**config.mk**
```make
export PLATFORM = asap7
export DESIGN_NAME = fast_circle_fetch_flat
export DESIGN_NICKNAME = d
export VERILOG_FILES = /design/src/rtl/fast_circle_fetch_if.sv /design/src/rtl/fast_circle_fetch.sv /design/src/flat_wrapper.sv
export SDC_FILE = /design/constraint.sdc
export NUM_CORES = 1
export LEC_CHECK = 0
export CORE_UTILIZATION = 43
export CORNER = BC
export CTS_CLUSTER_DIAMETER = 10
export CTS_CLUSTER_SIZE = 28
export DETAILED_ROUTE_END_ITERATION = 10
export DONT_BUFFER_PORTS = 1
export PLACE_DENSITY_LB_ADDON = 0.3
export SYNTH_ARGS = -nofsm -noshare
export SYNTH_HDL_FRONTEND = slang
export SYNTH_SLANG_ARGS = --single-unit
```
**constraint.sdc**
```tcl
# times in ps, capacitances in fF
create_clock -name clk -period 405 [get_ports clk]
set_clock_uncertainty 15 [all_clocks]
set_input_delay 81 -clock clk [delete_from_list [all_inputs] [get_ports clk]]
set_output_delay 81 -clock clk [all_outputs]
set_load 2 [all_outputs]
```
**src/rtl/fast_circle_fetch_if.sv**
```systemverilog
// rtl/fast_circle_fetch_if.sv - fetch request, pixel stream, writer and SRAM port bundle
interface fast_circle_fetch_if #(
   parameter int PIXEL_DEPTH = 8,
   parameter int X_MAX       = 64,
   parameter int Y_MAX       = 48
);
   localparam int XW = $clog2(X_MAX) + 1;
   localparam int YW = $clog2(Y_MAX) + 1;

   logic                   start;
   logic signed [XW-1:0]   cx;
   logic signed [YW-1:0]   cy;
   logic                   busy;
   logic                   done;
   logic                   px_valid;
   logic [4:0]             px_idx;
   logic [PIXEL_DEPTH-1:0] px_data;
   logic                   wr_req;
   logic signed [XW-1:0]   wr_x;
   logic signed [YW-1:0]   wr_y;
   logic [PIXEL_DEPTH-1:0] wr_data;
   logic                   wr_gnt;
   logic [XW-1:0]          sram_x_addr;
   logic [YW-1:0]          sram_y_addr;
   logic                   sram_ren;
   logic                   sram_wen;
   logic [PIXEL_DEPTH-1:0] sram_wdat;
   logic [PIXEL_DEPTH-1:0] sram_rdat;

   modport slave (
      input  start, cx, cy, wr_req, wr_x, wr_y, wr_data, sram_rdat,
      output busy, done, px_valid, px_idx, px_data, wr_gnt,
             sram_x_addr, sram_y_addr, sram_ren, sram_wen, sram_wdat
   );

   modport master (
      output start, cx, cy, wr_req, wr_x, wr_y, wr_data, sram_rdat,
      input  busy, done, px_valid, px_idx, px_data, wr_gnt,
             sram_x_addr, sram_y_addr, sram_ren, sram_wen, sram_wdat
   );
endinterface

```
**src/rtl/fast_circle_fetch.sv**
```systemverilog
// rtl/fast_circle_fetch.sv - FAST radius-3 circle pixel fetcher sharing one SRAM port with a writer
module fast_circle_fetch #(
   parameter int PIXEL_DEPTH = 8,
   parameter int X_MAX       = 64,
   parameter int Y_MAX       = 48
) (
   input logic                 clk,
   input logic                 n_rst,
   fast_circle_fetch_if.slave  bus
);
   localparam int XW = $clog2(X_MAX) + 1;
   localparam int YW = $clog2(Y_MAX) + 1;

   typedef enum logic [1:0] {S_IDLE, S_FETCH, S_DRAIN} state_t;

   state_t               state_q, state_d;
   logic signed [XW-1:0] cx_q, cx_d;
   logic signed [YW-1:0] cy_q, cy_d;
   logic [4:0]           idx_q, idx_d;
   logic                 rr_wr_q, rr_wr_d;
   logic                 pv_q, pv_d;
   logic [4:0]           pidx_q, pidx_d;
   logic                 poob_q, poob_d;
   logic [XW-1:0]        ax_q, ax_d;
   logic [YW-1:0]        ay_q, ay_d;

   logic [3:0]           dx, dy;
   logic signed [XW:0]   rd_x;
   logic signed [YW:0]   rd_y;
   logic                 rd_oob, wr_oob, wr_win, rd_issue;

   // Circle offsets as 4-bit two's complement; idx 0 is the centre
   always_comb begin
      dx = 4'h0;
      dy = 4'h0;
      case (idx_q)
         5'd1:  begin dx = 4'h0; dy = 4'hD; end
         5'd2:  begin dx = 4'h1; dy = 4'hD; end
         5'd3:  begin dx = 4'h2; dy = 4'hE; end
         5'd4:  begin dx = 4'h3; dy = 4'hF; end
         5'd5:  begin dx = 4'h3; dy = 4'h0; end
         5'd6:  begin dx = 4'h3; dy = 4'h1; end
         5'd7:  begin dx = 4'h2; dy = 4'h2; end
         5'd8:  begin dx = 4'h1; dy = 4'h3; end
         5'd9:  begin dx = 4'h0; dy = 4'h3; end
         5'd10: begin dx = 4'hF; dy = 4'h3; end
         5'd11: begin dx = 4'hE; dy = 4'h2; end
         5'd12: begin dx = 4'hD; dy = 4'h1; end
         5'd13: begin dx = 4'hD; dy = 4'h0; end
         5'd14: begin dx = 4'hD; dy = 4'hF; end
         5'd15: begin dx = 4'hE; dy = 4'hE; end
         5'd16: begin dx = 4'hF; dy = 4'hD; end
         default: begin dx = 4'h0; dy = 4'h0; end
      endcase
   end

   // One extra bit of width so centre+offset never wraps into the image
   assign rd_x   = {cx_q[XW-1], cx_q} + {{(XW-3){dx[3]}}, dx};
   assign rd_y   = {cy_q[YW-1], cy_q} + {{(YW-3){dy[3]}}, dy};
   assign rd_oob = rd_x[XW] | (rd_x[XW-1:0] > XW'(X_MAX - 1)) |
                   rd_y[YW] | (rd_y[YW-1:0] > YW'(Y_MAX - 1));
   assign wr_oob = bus.wr_x[XW-1] | (bus.wr_x > XW'(X_MAX - 1)) |
                   bus.wr_y[YW-1] | (bus.wr_y > YW'(Y_MAX - 1));

   always_comb begin
      state_d  = state_q;
      cx_d     = cx_q;
      cy_d     = cy_q;
      idx_d    = idx_q;
      rr_wr_d  = rr_wr_q;
      pv_d     = 1'b0;
      pidx_d   = pidx_q;
      poob_d   = 1'b0;
      wr_win   = 1'b0;
      rd_issue = 1'b0;
      case (state_q)
         S_IDLE: begin
            wr_win = bus.wr_req;
            if (bus.start) begin
               cx_d    = bus.cx;
               cy_d    = bus.cy;
               idx_d   = 5'd0;
               state_d = S_FETCH;
            end
         end
         S_FETCH: begin
            if (bus.wr_req && !rr_wr_q) begin
               wr_win  = 1'b1;
               rr_wr_d = 1'b1;
            end else begin
               rd_issue = 1'b1;
               if (bus.wr_req) rr_wr_d = 1'b0;
            end
            if (rd_issue) begin
               pv_d   = 1'b1;
               pidx_d = idx_q;
               poob_d = rd_oob;
               idx_d  = idx_q + 5'd1;
               if (idx_q == 5'd16) state_d = S_DRAIN;
            end
         end
         S_DRAIN: begin
            wr_win  = bus.wr_req;
            state_d = S_IDLE;
         end
         default: state_d = S_IDLE;
      endcase
   end

   // Address lines hold their last value when the port is idle
   always_comb begin
      ax_d = ax_q;
      ay_d = ay_q;
      if (wr_win) begin
         ax_d = bus.wr_x;
         ay_d = bus.wr_y;
      end else if (rd_issue) begin
         ax_d = rd_x[XW-1:0];
         ay_d = rd_y[YW-1:0];
      end
   end

   assign bus.sram_x_addr = ax_d;
   assign bus.sram_y_addr = ay_d;
   assign bus.sram_ren    = rd_issue & ~rd_oob;
   assign bus.sram_wen    = wr_win & ~wr_oob;
   assign bus.sram_wdat   = bus.wr_data;
   assign bus.wr_gnt      = wr_win;
   assign bus.busy        = (state_q != S_IDLE);
   assign bus.px_valid    = pv_q;
   assign bus.px_idx      = pv_q ? pidx_q : 5'd0;
   assign bus.px_data     = (pv_q && !poob_q) ? bus.sram_rdat : '0;
   assign bus.done        = pv_q && (pidx_q == 5'd16);

   always_ff @(posedge clk or negedge n_rst) begin
      if (!n_rst) begin
         state_q <= S_IDLE;
         cx_q    <= '0;
         cy_q    <= '0;
         idx_q   <= '0;
         rr_wr_q <= 1'b0;
         pv_q    <= 1'b0;
         pidx_q  <= '0;
         poob_q  <= 1'b0;
         ax_q    <= '0;
         ay_q    <= '0;
      end else begin
         state_q <= state_d;
         cx_q    <= cx_d;
         cy_q    <= cy_d;
         idx_q   <= idx_d;
         rr_wr_q <= rr_wr_d;
         pv_q    <= pv_d;
         pidx_q  <= pidx_d;
         poob_q  <= poob_d;
         ax_q    <= ax_d;
         ay_q    <= ay_d;
      end
   end
endmodule
```
**src/flat_wrapper.sv**
```systemverilog
// flat-port wrapper written by rule: the top's interface ports become plain ports
module fast_circle_fetch_flat 
#(
   parameter int PIXEL_DEPTH = 8,
   parameter int X_MAX       = 64,
   parameter int Y_MAX       = 48
)
  (clk, n_rst, bus_start, bus_cx, bus_cy, bus_wr_req, bus_wr_x, bus_wr_y, bus_wr_data, bus_sram_rdat, bus_busy, bus_done, bus_px_valid, bus_px_idx, bus_px_data, bus_wr_gnt, bus_sram_x_addr, bus_sram_y_addr, bus_sram_ren, bus_sram_wen, bus_sram_wdat);
  fast_circle_fetch_if #(.PIXEL_DEPTH(PIXEL_DEPTH), .X_MAX(X_MAX), .Y_MAX(Y_MAX)) bus_i ();
  input logic clk;
  input logic n_rst;
  input wire logic [$bits(bus_i.start)-1:0] bus_start;
  input wire logic [$bits(bus_i.cx)-1:0] bus_cx;
  input wire logic [$bits(bus_i.cy)-1:0] bus_cy;
  input wire logic [$bits(bus_i.wr_req)-1:0] bus_wr_req;
  input wire logic [$bits(bus_i.wr_x)-1:0] bus_wr_x;
  input wire logic [$bits(bus_i.wr_y)-1:0] bus_wr_y;
  input wire logic [$bits(bus_i.wr_data)-1:0] bus_wr_data;
  input wire logic [$bits(bus_i.sram_rdat)-1:0] bus_sram_rdat;
  output wire logic [$bits(bus_i.busy)-1:0] bus_busy;
  output wire logic [$bits(bus_i.done)-1:0] bus_done;
  output wire logic [$bits(bus_i.px_valid)-1:0] bus_px_valid;
  output wire logic [$bits(bus_i.px_idx)-1:0] bus_px_idx;
  output wire logic [$bits(bus_i.px_data)-1:0] bus_px_data;
  output wire logic [$bits(bus_i.wr_gnt)-1:0] bus_wr_gnt;
  output wire logic [$bits(bus_i.sram_x_addr)-1:0] bus_sram_x_addr;
  output wire logic [$bits(bus_i.sram_y_addr)-1:0] bus_sram_y_addr;
  output wire logic [$bits(bus_i.sram_ren)-1:0] bus_sram_ren;
  output wire logic [$bits(bus_i.sram_wen)-1:0] bus_sram_wen;
  output wire logic [$bits(bus_i.sram_wdat)-1:0] bus_sram_wdat;
  assign bus_i.start = bus_start;
  assign bus_i.cx = bus_cx;
  assign bus_i.cy = bus_cy;
  assign bus_i.wr_req = bus_wr_req;
  assign bus_i.wr_x = bus_wr_x;
  assign bus_i.wr_y = bus_wr_y;
  assign bus_i.wr_data = bus_wr_data;
  assign bus_i.sram_rdat = bus_sram_rdat;
  assign bus_busy = bus_i.busy;
  assign bus_done = bus_i.done;
  assign bus_px_valid = bus_i.px_valid;
  assign bus_px_idx = bus_i.px_idx;
  assign bus_px_data = bus_i.px_data;
  assign bus_wr_gnt = bus_i.wr_gnt;
  assign bus_sram_x_addr = bus_i.sram_x_addr;
  assign bus_sram_y_addr = bus_i.sram_y_addr;
  assign bus_sram_ren = bus_i.sram_ren;
  assign bus_sram_wen = bus_i.sram_wen;
  assign bus_sram_wdat = bus_i.sram_wdat;
  fast_circle_fetch #(.PIXEL_DEPTH(PIXEL_DEPTH), .X_MAX(X_MAX), .Y_MAX(Y_MAX)) u_core (.clk(clk), .n_rst(n_rst), .bus(bus_i));
endmodule
```
==> results of run 1 <==
==> per-layer routing <==
layer,vias to the layer above,track usage (%)
M7,-,0
M6,0,0.138
M5,4,2.10
M4,44,2.72
M3,186,14.0
M2,1608,18.2
M1,1084,-
==> state kept, by name, indices dropped and copies added, names as in the netlist <==
signal,cells
u_core.rr_wr_q,1
u_core.poob_q,1
u_core.cy_q,7
u_core.idx_q,5
u_core.ay_q,7
u_core.state_q,2
u_core.pidx_q,5
u_core.bus.px_valid,1
u_core.ax_q,7
u_core.cx_q,7
==> cell families after synthesis <==
kind of cell    count (synthesis)  share of synthesized area [%]
other cells                     1                          0.103
simple gates                  102                           22.7
buf+inv                        56                           8.64
compound gates                 86                           22.7
flops                          43                           38.5
xor+xnor                       18                           6.88
fa+ha+maj                       1                          0.482
==> cells in the final DEF, fill, tap and decap left out, types with 4 or more instances in the layout <==
master / instances
AO21x2: 5
TIEHIx1: 43
AO221x1: 6
XNOR2x2: 16
OA21x2: 12
OR4x1: 4
BUFx3: 24
NAND2x1: 17
AO21x1: 34
DFFASRHQNx1: 43
INVx1: 25
OR2x2: 5
OR3x1: 8
AOI21x1: 7
AND2x2: 11
BUFx2: 5
OAI21x1: 5
AND3x1: 19
NOR2x1: 25
==> layout make-up <==
type / count / area share (%)
clock buffer: 7 / 1.63
inverter: 28 / 2.68
multi-input combinational: 207 / 47.4
sequential: 43 / 34.5
tap: 72 / 4.44
tie: 43 / 3.98
timing repair buffer: 27 / 5.36
==> power breakdown <==
group          leakage (nW)  total [W]  switching, W  internal, W
Clock                 0.598  0.0000950     0.0000504    0.0000446
Sequential             5.01   0.000367     0.0000885     0.000279
Combinational          18.8   0.000916      0.000436     0.000479
Total                  24.4    0.00138      0.000575     0.000803
==> through the flow <==
step                hold WS (ps)  utilization, %  worst slack, ps  instance area (um^2)
floorplan                   25.5               -             15.2                  44.2
global placement            27.7            46.8             33.9                  45.0
detailed placement          27.9            46.8             31.0                  45.0
CTS                         3.40            48.3            -9.45                  46.4
global route                1.13            49.2            -22.0                  47.3
finish                      4.62            49.2            -10.6                  47.3
==> worst reg2reg max path, stage delays in order, from the launching register on <==
cell and delay (ps):
DFFASRHQNx1 51, AND2x4 19, AND3x1 18, AO21x1 14, AOI21x1 11, NOR2x1 12
FAx1 20, BUFx3 22, OR5x1 31, OA21x2 14, XNOR2x2 18, AO221x1 20
INVx1 7, AO21x2 15
==> how the worst max path moves through the flow <==
stage | cells past startpoint | slack (ps) | from | end
after floorplan | 13 | 15 | u_core.idx_q[4] | bus_sram_ren
final | 12 | -11 | u_core.idx_q[0] | bus_sram_ren
after detailed placement | 11 | 31 | u_core.idx_q[1] | bus_sram_ren
after global placement | 11 | 34 | u_core.idx_q[2] | bus_sram_ren
after global routing | 12 | -22 | u_core.idx_q[3] | bus_sram_ren
after CTS | 12 | -9 | u_core.idx_q[0] | bus_sram_ren
==> timing repair <==
item	CTS	global route
pin swaps	5	12
resized for setup	6	3
endpoints found under the setup margin	10	10
setup buffers	6	9
==> metrics.md, run 1 <==
| Metric | Value |
|---|---|
| Critical R2R Launch | u_core.idx_q[0] |
| Crit Path Class | flop to output port |
| Top Ports | 89 |
| Crit-path max FO | 3 |
| M3 WL post-DR | 389 um |
| Via Count | around 3,000 |
| Die span in y | approximately 12 um |
| Status | finished, violations left |
| Setup TNS | -38.1 ps |
| Syn. warnings | 1 |
| Estimated wirelength of the detail-placed design | 643 um |
| Final period utilization | 103% |
| Synth unique cells | 43 |
| CTS sink count | 43 |
| Worst slew margin | 66.0% |
| Maximum vdd drop | 7550 uV |
| Die ar. | 142 um^2 |
| Wire per inst | approximately 2.0 um |
| Initial Utilization | 44.1% |
| Mapped Cells | 307 |
| Reg2Reg Capture Point | u_core.ax_q[4] |
| Sequential cell area fraction in the yosys report | 38.5% |
| M4 wire length | about 110 um |
| Non-Filler Instances | 427 |
| Max clock buf depth | 2 |
| Area growth syn-to-layout | 11.6% |
| Die W | 11.9 um |
| Violated checks | setup timing |
| Async SR Flop Fraction | 100% |
| Root Buffer Master | BUFx2 |
| Placed insts | approximately 410 |
| Syn_area_per_cell | between 0.1 and 0.15 um^2 |
| Worst endpoint required time | 309 ps |
| CTS tree | built |
| Clock-pin slew on the worst setup and hold paths | approximately 29 ps |
| CTS hold repair buffers | 0 |
| Drt initial violations | 91 |
| Largest net degree at the start of global routing | 44 |
| Hold Fails Final Rpt | 0 |
| CP delay by family, top | simple AND/OR/NAND/NOR gates |
| Critical-path top delay cell | DFFASRHQNx1 |
| Fin crit period | 416 ps |
| Crit path arrival time | 320 ps |
| Area leader, netlist | DFFASRHQNx1 |
| WL final | 852 um |
| Main area contributors after synthesis | DFFASRHQNx1, AO21x1, XNOR2x2 |
| Multi-input logic area | 22.4 um^2 |
| Bufs and invs on worst path | 0 |
| Worst Reg2Reg Path Length in Cells | 13 |
| Worst min path class | primary input to async pin |
| Count leader, synth | DFFASRHQNx1 |
| Grt ovf | 0 |
| Share of layout cells above drive strength 1 | ~28% |
| Worst skew pair latency | 40 ps |
| PortBufs | 0 |
| Global Route Usage Sum | under 10% |
| DRT antenna net count | 0 |
| Layout Nets | 404 |
| Top cell type's share of synthesized area | about two fifths |
| Finish-stage setup viols | 5 |
| CTS H-tree lvls | 2 |
| GP Congestion | between 0.5 and 0.6 |
| Via density | 6.85 |
| Site row count | 36 |
| Core box area | 96.1 um^2 |
| Leak Pwr | about 24 nW |
| Largest stage delay, worst path | between 50 and 60 ps |
| Worst reg-to-reg setup slack | 103 ps |
| Fin worst setup slack | -10.6 ps |
| Crit-path cells | AND2x4 > AND3x1 > AO21x1 > AOI21x1 > NOR2x1 > FAx1 > OA211x2 > AND3x1 > AO21x1 > XNOR2x2 > OR4x1 > NOR2x1 |
| Setup crit end kind | output port |
| Setup crit start kind | flop |
| Fmax | roughly 2400 MHz |
| M2 wire length | 329 um |
| Sequential cell area | roughly 16 um^2 |
| Synth top cells by count | DFFASRHQNx1, AO21x1, INVx1 |
| Top FF cell, synth | DFFASRHQNx1 |
| Number of remaining DRC errors | 0 |
| Max Slew Vio Count | 0 |
| #FFs+latches synth | 43 |
| PD cells | roughly 29,000 mW/mm^2 |
| Mapped Area | 42.4 um^2 |
| RSZ-0062 raised after global routing | true |
| Antenna diode count | 0 |
| Fillers | 510 |
| Vias in the first global route | approximately 2,700 |
| TritonRoute pass-1 iters | 3 |
| First-pass GRT wire length | about 1300 um |
| Total power draw | between 0.001 and 0.0015 W |
| TritonCTS buffer count | 5 |
| Number of max-cap violations | 0 |
| Least-Margin Pin Slew | 109 ps |
Power figures use the tool's default switching activity.
==> run 2: changes to the inputs <==
- ABC_AREA: not set -> 1
==> metrics.md, run 2 <==
| Metric | Value |
|---|---|
| Non-Filler Instances | 474 (+11%) |
| PortBufs | 0 (unchanged) |
| Area growth syn-to-layout | 12.0% |
| Root Buffer Master | BUFx2 |
| Most frequent cells in the layout | AO21x1, INVx1, DFFASRHQNx1, TIEHIx1, NOR2x1 |
| Main area contributors after synthesis | DFFASRHQNx1, AO21x1, NOR2x1 |
| Crit-path max FO | 4 (+1) |
| Via Count | 2,974 (+1.6%) |
| GP Congestion | 0.578 (-1.4%) |
| Max clock buf depth | 2 (unchanged) |
| Estimated wirelength of the detail-placed design | 658 um (+2.3%) |
| RSZ-0062 raised after global routing | true |
| Largest net degree at the start of global routing | 44 (unchanged) |
| Number of remaining DRC errors | 0 (unchanged) |
| Hold Fails Final Rpt | 0 (unchanged) |
| Via density | 6.27 (-8.4%) |
| Least-Margin Pin Slew | 114 ps (+5.12 ps) |
| Setup crit start kind | flop |
| WL final | 855 um (+0.35%) |
| Sequential cell area | 16.3 um^2 (unchanged) |
| Count leader, synth | AO21x1 |
| Multi-input logic area | 24.6 um^2 (+9.6%) |
| Top Ports | 89 (unchanged) |
| DRT antenna net count | 0 (unchanged) |
| Commonest non-fill, non-tap cell in the layout | AO21x1 |
| Global Route Usage Sum | 7.04% (-0.50 points) |
| Core box area | 102 um^2 (+6.1%) |
| M3 WL post-DR | 380 um (-2.3%) |
| Worst skew pair latency | 41 ps (about the same) |
| CTS H-tree lvls | 2 (unchanged) |
| Worst slew margin | 64.4% (-1.6 points) |
| Max Slew Vio Count | 0 (unchanged) |
| Share of layout cells above drive strength 1 | 21.8% (-6.7 points) |
| TritonRoute pass-1 iters | 3 (unchanged) |
| Fillers | 540 (+5.9%) |
| Fmax | 2510 MHz (+4.2%) |
| M2 wire length | 338 um (+2.7%) |
| Mapped Cells | 346 (+13%) |
| Worst reg-to-reg setup slack | 117 ps (+13 ps) |
| Die ar. | 150 um^2 (+5.5%) |
| CTS sink count | 43 (unchanged) |
| Site row count | 37 (+2.8%) |
| Fin crit period | 399 ps (-16.8 ps) |
| TritonCTS buffer count | 5 (unchanged) |
| Die W | 12.2 um (+2.7%) |
| Initial Utilization | 44.3% (+0.18 points) |
| Top cell type's share of synthesized area | 36.1% (-2.4 points) |
| Number of max-cap violations | 0 (unchanged) |
| Final period utilization | 98.5% (-4.2 points) |
| CTS tree | built |
| Status | complete, no violations |
| Crit path arrival time | 303 ps (-17 ps) |
| Critical R2R Launch | u_core.idx_q[2] |
| Synth unique cells | 29 (-33%) |
| Synth top cells by count | AO21x1, INVx1, DFFASRHQNx1 |
| M4 wire length | 92 um (-13%) |
| Layout Nets | 448 (+11%) |
| Die span in y | 12.2 um (+2.7%) |
| Wire per inst | 1.80 um (-9.6%) |
| Worst min path class | primary input to async pin |
| Setup crit end kind | output port |
| Worst endpoint required time | 309 ps (about the same) |
| Antenna diode count | 0 (unchanged) |
| Crit Path Class | flop to output port |
| Clock-pin slew on the worst setup and hold paths | 29 ps (about the same) |
| Grt ovf | 0 (unchanged) |
| Worst Reg2Reg Path Length in Cells | 11 (-2) |
| Sequential cell area fraction in the yosys report | 36.1% (-2.4 points) |
| #FFs+latches synth | 43 (unchanged) |
| Placement-stage cell area | 47.9 um^2 (+6.5%) |
| Area leader, netlist | DFFASRHQNx1 |
| Drt initial violations | 57 (-37%) |
| Syn. warnings | 1 (unchanged) |
| Async SR Flop Fraction | 100% (unchanged) |
| Mapped Area | 45.2 um^2 (+6.6%) |
| First-pass GRT wire length | 1370 um (+1.6%) |
| Vias in the first global route | 2,761 (+4.1%) |
| Reg2Reg Capture Point | u_core.ax_q[5] |
| Top FF cell, synth | DFFASRHQNx1 |
| Design area | 50.6 um^2 (+7.0%) |
| Syn_area_per_cell | 0.131 um^2 (-5.4%) |
| Finish-stage setup viols | 0 (-5) |
| Placed insts | 447 (+10%) |
==> run 2: cell types whose count changed in the layout (fill, tap and decap cells not counted), moves of 5 or more <==
cell / before / now
XOR2x2: 0 / 14
AO221x1: 6 / 1
OR2x2: 5 / 0
AO21x1: 34 / 52
INVx1: 25 / 43
OR3x1: 8 / 0
NOR2x1: 25 / 40
OAI21x1: 5 / 22
XNOR2x2: 16 / 0
NAND2x2: 0 / 9
OA21x2: 12 / 2
AOI21x1: 7 / 15
==> run 2: critical path, cell delays in order, from the launching register on <==
cell         delay [ps]
DFFASRHQNx1          50
BUFx3                19
NAND2x2              15
NAND2x1               8
AO21x1               16
NAND2x1              12
AND2x2               18
FAx1                 19
BUFx3                20
MAJx2                22
OAI21x1              12
OAI21x1               8
AO21x1               19
AO22x2               22
==> run 2: logic make-up (layout without fill, tap and decap cells) <==
group / Yosys count / in the layout / share of synthesized area (%)
adders and majority gates: 2 / 2 / 0.743
other: 1 / 43 / 0.0969
xor gates and xnor gates: 19 / 19 / 6.91
DFF: 43 / 43 / 36.1
and+or+nand+nor: 102 / 102 / 22.3
buffers and inverters: 73 / 85 / 9.56
AOI/OAI and AO/OA: 106 / 106 / 24.3
==> run 2: through the flow <==
step	setup WS [ps]	utilization, %	hold slack (ps)	setup TNS, ps
3_3_place_gp	28.5	46.9	24.4	0
3_5_place_dp	25.7	46.9	24.5	0
5_1_grt	-5.93	49.6	0.429	-14.1
2_1_floorplan	54.3	-	23.2	0
6_report	6.20	49.6	3.76	0
4_1_cts	0.546	48.7	2.25	0
==> run 2: cell type report <==
cell class | count | share of cell area, %
multi-input combinational | 229 | 48.6
tie | 43 | 3.72
sequential | 43 | 32.2
tap | 74 | 4.27
clock buffer | 8 | 1.56
inverter | 51 | 4.70
timing repair buffer | 26 | 4.96
==> run 2: layer usage <==
| metal | track usage [%] | share of wire, % |
|---|---|---|
| M6 | 0 | 0 |
| M4 | 3.18 | 11 |
| M5 | 2.79 | 5.1 |
| M3 | 12.6 | 44 |
| M2 | 16.3 | 40 |
| M7 | 0 | 0 |
==> run 2: worst max-delay path by stage <==
stage | startpoint | end | cells after the start
after floorplan | u_core.idx_q[2] | bus_sram_x_addr[6] | 12
after detailed placement | u_core.idx_q[1] | bus_sram_x_addr[6] | 12
after CTS | u_core.idx_q[4] | bus_sram_x_addr[6] | 12
final | u_core.idx_q[3] | bus_sram_x_addr[5] | 13
after global routing | u_core.idx_q[3] | bus_sram_x_addr[5] | 13
after global placement | u_core.idx_q[1] | bus_sram_x_addr[6] | 12
==> run 2: what timing repair did <==
item	4_1_cts	5_1_grt
setup buffers	11	8
pin swaps	1	16
setup endpoints to repair	11	9
hold buffers	0	0
endpoints found under the hold margin	0	0
resized for setup	1	6
Power of run 2 is not shown: default switching activity piles up to over one toggle a cycle in this logic, so the estimate is an artifact.
==> run 3: changes to the inputs <==
- CELL_PAD_IN_SITES_DETAIL_PLACEMENT: not set -> 0
- CELL_PAD_IN_SITES_GLOBAL_PLACEMENT: not set -> 1
==> metrics.md, run 3 (same netlist as run 2, synthesis figures left out) <==
| Metric | Value |
|---|---|
| Worst reg-to-reg setup slack | 112 ps (-5 ps) |
| Max clock buf depth | 2 (unchanged) |
| Core box area | 102 um^2 (unchanged) |
| Final period utilization | 98.6% (+0.15 points) |
| Share of layout cells above drive strength 1 | 21.6% (-0.14 points) |
| Critical-path top delay cell | DFFASRHQNx1 |
| Die span in y | 12.2 um (unchanged) |
| TritonCTS buffer count | 5 (unchanged) |
| Via density | 6.29 (+0.32%) |
| Fin crit period | 399 ps (+0.622 ps) |
| Worst slew margin | 60.4% (-4.0 points) |
| Drt initial violations | 71 (+25%) |
| Worst skew pair latency | 41 ps (about the same) |
| Layout Nets | 446 (-0.45%) |
| Antenna diode count | 0 (unchanged) |
| Largest net degree at the start of global routing | 44 (unchanged) |
| Reg2Reg Capture Point | u_core.poob_q |
| Crit path arrival time | 303 ps (about the same) |
| Worst Reg2Reg Path Length in Cells | 12 (+1) |
| Area growth syn-to-layout | 11.2% |
| DRT antenna net count | 0 (unchanged) |
| Fmax | 2500 MHz (-0.16%) |
| CTS H-tree lvls | 2 (unchanged) |
| Die ar. | 150 um^2 (unchanged) |
| First-pass GRT wire length | 1340 um (-1.8%) |
| Vias in the first global route | 2,772 (+0.40%) |
| Top Ports | 89 (unchanged) |
| Setup crit start kind | flop |
| Global Route Usage Sum | 6.93% (-0.11 points) |
| Status | complete, no violations |
| CTS hold repair buffers | 0 (unchanged) |
| Bufs and invs on worst path | 1 (-1) |
| TritonRoute pass-1 iters | 4 (+1) |
| Clock-pin slew on the worst setup and hold paths | 30 ps (about the same) |
| GP Congestion | 0.548 (-5.2%) |
| Grt ovf | 0 (unchanged) |
| RSZ-0062 raised after global routing | true |
| Crit-path cells | NAND2x2 > NOR2x2 > NAND2x2 > NAND2x2 > XOR2x2 > NAND2x2 > OAI21x1 > INVx2 > AOI21x1 > NOR2x1 > AO21x1 > NAND2x1 |
| Crit-path max FO | 7 (+3) |
| Most frequent cells in the layout | AO21x1, INVx1, DFFASRHQNx1, TIEHIx1, NOR2x1 |
| Initial Utilization | 44.3% (unchanged) |
| Core Util, Final | 49.3% (-0.36 points) |
| Wire per inst | 1.77 um (-2.0%) |
| Root Buffer Master | BUFx2 |
| Finish-stage setup viols | 0 (unchanged) |
| Worst min path class | primary input to async pin |
| Critical R2R Launch | u_core.idx_q[1] |
| CTS sink count | 43 (unchanged) |
| PortBufs | 0 (unchanged) |
| Site row count | 37 (unchanged) |
| Crit Path Class | flop to output port |
| Setup crit end kind | output port |
| Least-Margin Pin Slew | 127 ps (+12.9 ps) |
| Max Slew Vio Count | 0 (unchanged) |
| Number of remaining DRC errors | 0 (unchanged) |
| Hold Fails Final Rpt | 0 (unchanged) |
| Number of max-cap violations | 0 (unchanged) |
| Die W | 12.2 um (unchanged) |
| CTS tree | built |
| WL final | 834 um (-2.5%) |
| Largest stage delay, worst path | 60 ps (+10 ps) |
| Commonest non-fill, non-tap cell in the layout | AO21x1 |
| Crit-path most repeated cell | NAND2x2 |
| CP delay by family, top | simple AND/OR/NAND/NOR gates |
| Worst endpoint required time | 309 ps (about the same) |
| Estimated wirelength of the detail-placed design | 651 um (-1.0%) |
| Via Count | 2,971 (-0.10%) |
-- run 3: cell types whose count changed in the layout (fill, tap and decap cells not counted), sizes merged --
| cell | before | now |
|---|---|---|
| INV | 51 | 53 |
| BUF | 34 | 30 |
-- run 3: area by class of cell --
class	count	area, um^2
clock buffer	6	0.437
clock inverter	2	0.146
fill	582	51.7
inverter	51	2.36
multi-input combinational	229	24.7
sequential	43	16.3
tap	74	2.16
tie	43	1.88
timing repair buffer	24	2.22
-- run 3: how the worst max path moves through the flow --
stage	start	end	cells after the start
floorplan	u_core.idx_q[2]	bus_sram_x_addr[6]	12
global placement	u_core.idx_q[1]	bus_sram_x_addr[6]	12
detailed placement	u_core.idx_q[1]	bus_sram_x_addr[6]	12
CTS	u_core.idx_q[1]	bus_sram_y_addr[6]	11
global route	u_core.idx_q[0]	bus_sram_y_addr[6]	13
finish	u_core.idx_q[1]	bus_sram_x_addr[6]	12
-- run 3: per-stage QoR --
step / setup slack, ps / hold slack, ps / instance area [um^2] / instances / setup TNS (ps)
6_report: 5.58 / 3.38 / 50.2 / 472 / 0
3_3_place_gp: 28.7 / 24.5 / 47.8 / 447 / 0
3_5_place_dp: 26.0 / 24.6 / 47.8 / 447 / 0
2_1_floorplan: 54.3 / 23.2 / 47.0 / 388 / 0
4_1_cts: 0.0339 / 2.10 / 49.1 / 462 / 0
5_1_grt: -6.78 / 0.417 / 50.2 / 472 / -32.2
-- run 3: what timing repair did --
| item | in CTS | in global routing |
|---|---|---|
| setup endpoints to repair | 10 | 10 |
| setup buffers | 7 | 10 |
| gates resized for setup | 2 | 4 |
| pin swaps | 6 | 18 |
| endpoints found under the hold margin | 0 | 0 |
-- run 3: per-layer routing --
| metal | up-vias | global-route usage (%) | routed length [um] |
|---|---|---|---|
| M5 | 0 | 2.13 | 32 |
| M2 | 1605 | 17.3 | 358 |
| M4 | 47 | 2.94 | 90 |
| M3 | 158 | 12.0 | 352 |
| M7 | - | 0 | 0 |
| M6 | 0 | 0 | 0 |
| M1 | 1161 | - | - |
Power of run 3 is left out for the same reason.
